<file path="config.mk">
export PLATFORM = asap7
export DESIGN_NAME = seg_scan_driver
export DESIGN_NICKNAME = d
export VERILOG_FILES = /design/src/rtl/seg_scan_driver.sv
export SDC_FILE = /design/constraint.sdc
export NUM_CORES = 1
export LEC_CHECK = 0
export BUFFER_PORTS_ARGS = -buffer_cell BUFx4_ASAP7_75t_R
export CAP_MARGIN = 40
export CORE_MARGIN = 1
export CORE_UTILIZATION = 28
export CORNER = TC
export DETAILED_ROUTE_END_ITERATION = 10
export GPL_TIMING_DRIVEN = 0
export SETUP_SLACK_MARGIN = 40.0
export SYNTH_ARGS = -nofsm -noshare
export SYNTH_HDL_FRONTEND = slang
export SYNTH_SLANG_ARGS = --single-unit
</file>
<file path="constraint.sdc">
# times in ps, capacitances in fF
create_clock -name clock -period 671 [get_ports clock]
set_input_delay 67.1 -clock clock [delete_from_list [all_inputs] [get_ports clock]]
set_output_delay 67.1 -clock clock [all_outputs]
set_load 0.5 [all_outputs]
</file>
<file path="src/rtl/seg_scan_driver.sv">
// seg_scan_driver: time-multiplexes four BCD digits onto one active-low 7-segment bus.
// Inputs are snapshotted once per frame (start of slot 0) so a frame is always coherent.
// Each digit slot begins with an anode-off guard interval to suppress ghosting.
// Optional build macro: LEADING_ZERO_BLANK_EN (blanks leading zero digits 3..1).
module seg_scan_driver #(
  parameter int unsigned REFRESH_CYCLES = 50000,
  parameter int unsigned BLANK_CYCLES   = 16,
  parameter int unsigned CNT_W          = 16
) (
  input  logic        clock,
  input  logic        reset,
  input  logic        enable,
  input  logic [15:0] digits_in,
  input  logic [3:0]  dp_in,
  output logic [6:0]  seg_n,
  output logic        dp_n,
  output logic [3:0]  an_n,
  output logic [1:0]  digit_sel,
  output logic        frame_strobe
);

  localparam logic [CNT_W-1:0] CntMax     = CNT_W'(REFRESH_CYCLES - 1);
  localparam logic [CNT_W-1:0] BlankStart = CNT_W'(BLANK_CYCLES);

  logic [CNT_W-1:0] cnt_q, cnt_d;
  logic [1:0]       sel_q, sel_d;
  logic [15:0]      shadow_dig_q, shadow_dig_d;
  logic [3:0]       shadow_dp_q, shadow_dp_d;
  logic [6:0]       seg_q, seg_d;
  logic             dp_q, dp_d;
  logic [3:0]       an_q, an_d;
  logic             strobe_q, strobe_d;

  logic       snap;
  logic [3:0] cur_dig;
  logic       cur_dp;
  logic [6:0] cur_seg;
  logic       digit_blank;

  // Refresh counter, slot index and frame snapshot scheduling.
  always_comb begin
    snap         = (cnt_q == '0) && (sel_q == 2'd0);
    cnt_d        = cnt_q + 1'b1;
    sel_d        = sel_q;
    shadow_dig_d = shadow_dig_q;
    shadow_dp_d  = shadow_dp_q;
    if (cnt_q == CntMax) begin
      cnt_d = '0;
      sel_d = sel_q + 2'd1;
    end
    if (snap) begin
      shadow_dig_d = digits_in;
      shadow_dp_d  = dp_in;
    end
    strobe_d = snap;
  end

  // Select the shadow digit and decimal point for the current slot.
  always_comb begin
    cur_dig = shadow_dig_q[3:0];
    case (sel_q)
      2'd0:    cur_dig = shadow_dig_q[3:0];
      2'd1:    cur_dig = shadow_dig_q[7:4];
      2'd2:    cur_dig = shadow_dig_q[11:8];
      default: cur_dig = shadow_dig_q[15:12];
    endcase
    cur_dp = shadow_dp_q[sel_q];
  end

  // BCD to active-low segment decode; non-BCD codes blank the digit.
  always_comb begin
    cur_seg = 7'h7F;
    case (cur_dig)
      4'd0:    cur_seg = 7'h40;
      4'd1:    cur_seg = 7'h79;
      4'd2:    cur_seg = 7'h24;
      4'd3:    cur_seg = 7'h30;
      4'd4:    cur_seg = 7'h19;
      4'd5:    cur_seg = 7'h12;
      4'd6:    cur_seg = 7'h02;
      4'd7:    cur_seg = 7'h78;
      4'd8:    cur_seg = 7'h00;
      4'd9:    cur_seg = 7'h10;
      default: cur_seg = 7'h7F;
    endcase
  end

`ifdef LEADING_ZERO_BLANK_EN
  logic [3:1] lz_mask;

  // A digit is a leading zero if it and all higher digits are zero with no dp set.
  // The shadow only changes at snapshot time, so the mask is frame-stable.
  always_comb begin
    lz_mask[3] = (shadow_dig_q[15:12] == 4'd0) && !shadow_dp_q[3];
    lz_mask[2] = lz_mask[3] && (shadow_dig_q[11:8] == 4'd0) && !shadow_dp_q[2];
    lz_mask[1] = lz_mask[2] && (shadow_dig_q[7:4] == 4'd0) && !shadow_dp_q[1];
    case (sel_q)
      2'd1:    digit_blank = lz_mask[1];
      2'd2:    digit_blank = lz_mask[2];
      2'd3:    digit_blank = lz_mask[3];
      default: digit_blank = 1'b0;
    endcase
  end
`else
  assign digit_blank = 1'b0;
`endif

  // Next output values; only the anodes are gated by enable and the guard interval.
  always_comb begin
    seg_d = digit_blank ? 7'h7F : cur_seg;
    dp_d  = digit_blank ? 1'b1 : ~cur_dp;
    an_d  = 4'hF;
    if (enable && (cnt_q >= BlankStart)) begin
      an_d[sel_q] = 1'b0;
    end
  end

  // State and registered outputs with synchronous active-high reset.
  always_ff @(posedge clock) begin
    if (reset) begin
      cnt_q        <= '0;
      sel_q        <= 2'd0;
      shadow_dig_q <= 16'h0000;
      shadow_dp_q  <= 4'h0;
      seg_q        <= 7'h7F;
      dp_q         <= 1'b1;
      an_q         <= 4'hF;
      strobe_q     <= 1'b0;
    end else begin
      cnt_q        <= cnt_d;
      sel_q        <= sel_d;
      shadow_dig_q <= shadow_dig_d;
      shadow_dp_q  <= shadow_dp_d;
      seg_q        <= seg_d;
      dp_q         <= dp_d;
      an_q         <= an_d;
      strobe_q     <= strobe_d;
    end
  end

  assign seg_n        = seg_q;
  assign dp_n         = dp_q;
  assign an_n         = an_q;
  assign digit_sel    = sel_q;
  assign frame_strobe = strobe_q;

endmodule

</file>
==> flow_summary.toml <==
[outcome]
outcome = "finished, final reports clean"

[sta]
skew_ps = 3.66
slew_viol_final = 0
min_period_ps = 294
period_share_pct = 43.8
setup_viol = 0
whs_ps = 37.4
fmax_mhz = 3400
worstMarginPinSlew_ps = 59.2
fin_ws_ps = 377
rsz0062_at_grt = "false"
hold_viol = 0
slew_headroom_pct = 81.5
tns_ps = 0

[clocking]
cts_made_buffers = 5
clk_pin_slew_worst_paths_ps = 31
htree_levels = 2
clock_path_buffers = 2
post_cts_resized = 0
clkSinkCount = 51
postCtsSetupBuffers = 0
cts_hold_buf = 0
cts_tree = "done"
clockRootBuffer = "BUFx4"
clock_latency_ps = 59

[synth]
synthXorXnorAreaFrac_pct = 1.82
synthTopCellsByArea = "DFFHQNx1 (42%), NAND2x1 (8.4%), OA211x2 (8.0%)"
syn_area_um2 = 35.2
synth_cell_types = 34
synth_nets = 276
yosys.area.top_type = "DFFHQNx1"
yosys_warnings = 1
synth_top_area_share_pct = 42.2
syn_area_per_cell_um2 = 0.139
ys_seq_elements = 51
synth_fa_ha_area_share_pct = 0
synth_comb_area_leader = "simple AND/OR/NAND/NOR gates"
ys_seq_area_share_pct = 42.2
synthCells = 253
synth_compound_area_share_pct = 22.5
synth_simple_gate_area_share_pct = 27.5

[setup_path]
r2r-start = "cnt_q[0]"
regToRegSetupSlack_ps = 377
cpPeakStageDelay_ps = 76
crit_family = "simple AND/OR/NAND/NOR gates"
r2r_cells = 5
critical_path.startpoint_type = "register"
worstPathRequired_ps = 719
worstSetupPathType = "reg2reg"
worst-path-max-fanout = 7
slowest_stage = "DFFHQNx1"
r2r-end = "cnt_q[15]"
path_buf_inv = 0
end_kind = "register"
path_cells = "OR5x1 > OR4x2 > OR4x1 > XOR2x2 > AND2x4"
crit_arrival_ps = 342

[die]
die_area_um2 = 175
num_rows = 41
start_util_pct = 28.5
core_region_area_um2 = 124
pin_count = 38
die-width_um = 13.2
fp.dieH_um = 13.2

[grt]
track_usage_pct = 4.54
grt_pass1_wl_um = 1030
grt_overflow = 0
grt_pass1_vias = 2312
grt_max_degree = 16

[detailed_routing]
wl_per_cell_um = 1.67
highest_layer = "M5"
firstDrtPassIters = 4
m3_length_um = 318
ant_nets = 0
routed_via_density = 6.23
totalWireLength_um = 634
dr_total_vias = 2361
drcViolationCount = 0
wl_m2_um = 250
drtIter0Drc = 56
m4_wirelength_um = 37

[pwr]
power_density_nw_per_um2 = 4650
leakagePower_uw = 0.0374
ir_drop_uv = 1470

[final_layout]
multi_input_area_um2 = 18.3
drive_gt1_share_pct = 40.7
fillers = 584
final_cell_mix = "DFFHQNx1 (51), BUFx4 (41), NAND2x1 (34)"
seqCellArea_um2 = 14.9
antennaDiodeCount = 0
syn_to_final_growth_pct = 19.8
nets = 319
final_util_pct = 34.1
mostFrequentLayoutCell = "DFFHQNx1"
final_cells = 379

[hold_path]
holdPathStages = 2
holdCritPathClass = "in2reg"
hp-start = "reset"
whs_endpoint = "seg_n[0]"

[place]
post-place-cells = 371
hpwl_um = 499
gp_congestion = 0.521
numPortBuffers = 36
place_ws_ps = 382

[flow_run]
cap_violations = 0
synth_stat cells:
library cell,count
AND2x2,12
AND2x4,2
AND3x1,14
AND3x2,3
AND4x1,2
AND5x1,2
AO211x2,6
AO21x1,13
AO221x1,3
AO22x1,2
AOI211x1,6
AOI22x1,1
BUFx2,7
BUFx3,2
BUFx6f,3
DFFHQNx1,51
INVx1,20
INVx4,1
NAND2x1,34
NAND2x2,1
NAND3x1,1
NOR2x1,4
OA211x2,24
OA21x2,1
OAI21x1,5
OR2x2,7
OR2x4,1
OR3x1,11
OR3x2,1
OR4x1,6
OR4x2,2
OR5x1,1
XNOR2x2,1
XOR2x2,3
worst reg2reg max path, stage by stage (launching register included):
cell and delay (ps):
DFFHQNx1 76, OR5x1 56, OR4x2 55, OR4x1 43, XOR2x2 36, AND2x4 18
metal layers:
metal	track usage, %	up-vias
M7	0	-
M6	0	0
M5	1.64	0
M4	1.51	24
M3	9.47	92
M2	9.46	1269
M1	-	976
final cells by class:
cell class              instances  area share, %
multi-input cells             169           43.3
clock inverters                 1          0.173
repair buffers                 36           8.71
plain buffers                  12           2.66
inverters                      21           2.28
clock buffers                   7           1.97
well taps                      82           5.67
flip-flops and latches         51           35.3
registers in the layout (all words and copies together), names as in the netlist:
| name | cells |
|---|---|
| shadow_dp_q | 4 |
| seg_n | 7 |
| shadow_dig_q | 16 |
| digit_sel | 2 |
| an_n | 4 |
| cnt_q | 16 |
| dp_n | 1 |
| frame_strobe | 1 |
stage by stage:
step	power, µW	area (µm²)
after floorplan	138	35.2
after global placement	148	41.3
after detailed placement	148	41.3
after CTS	197	42.2
after global routing	202	42.2
final	196	42.2
report_power, final:
part	switching, µW	internal, µW	total, µW
logic	17.3	22.9	40.3
registers	4.78	99.2	104
clock network	28.7	23.1	51.9
cells by family (layout without fill, tap and decap cells):
logic type | after synthesis | after routing
flip-flops | 51 | 51
AND/OR/NAND/NOR | 104 | 104
AO/OA/AOI/OAI | 61 | 61
XOR/XNOR | 4 | 4
buffers and inverters | 33 | 77
how the worst max path moves through the flow:
stage | slack [ps] | start | to | depth (start not counted)
after detailed placement | 382 | cnt_q[0] | cnt_q[15] | 5
final | 377 | cnt_q[0] | cnt_q[15] | 5
after floorplan | 392 | cnt_q[0] | cnt_q[15] | 5
after global placement | 382 | cnt_q[0] | cnt_q[15] | 5
after CTS | 376 | cnt_q[0] | cnt_q[15] | 5
after global routing | 369 | cnt_q[0] | cnt_q[15] | 5
Note: power is estimated with default switching activity, not from simulation.
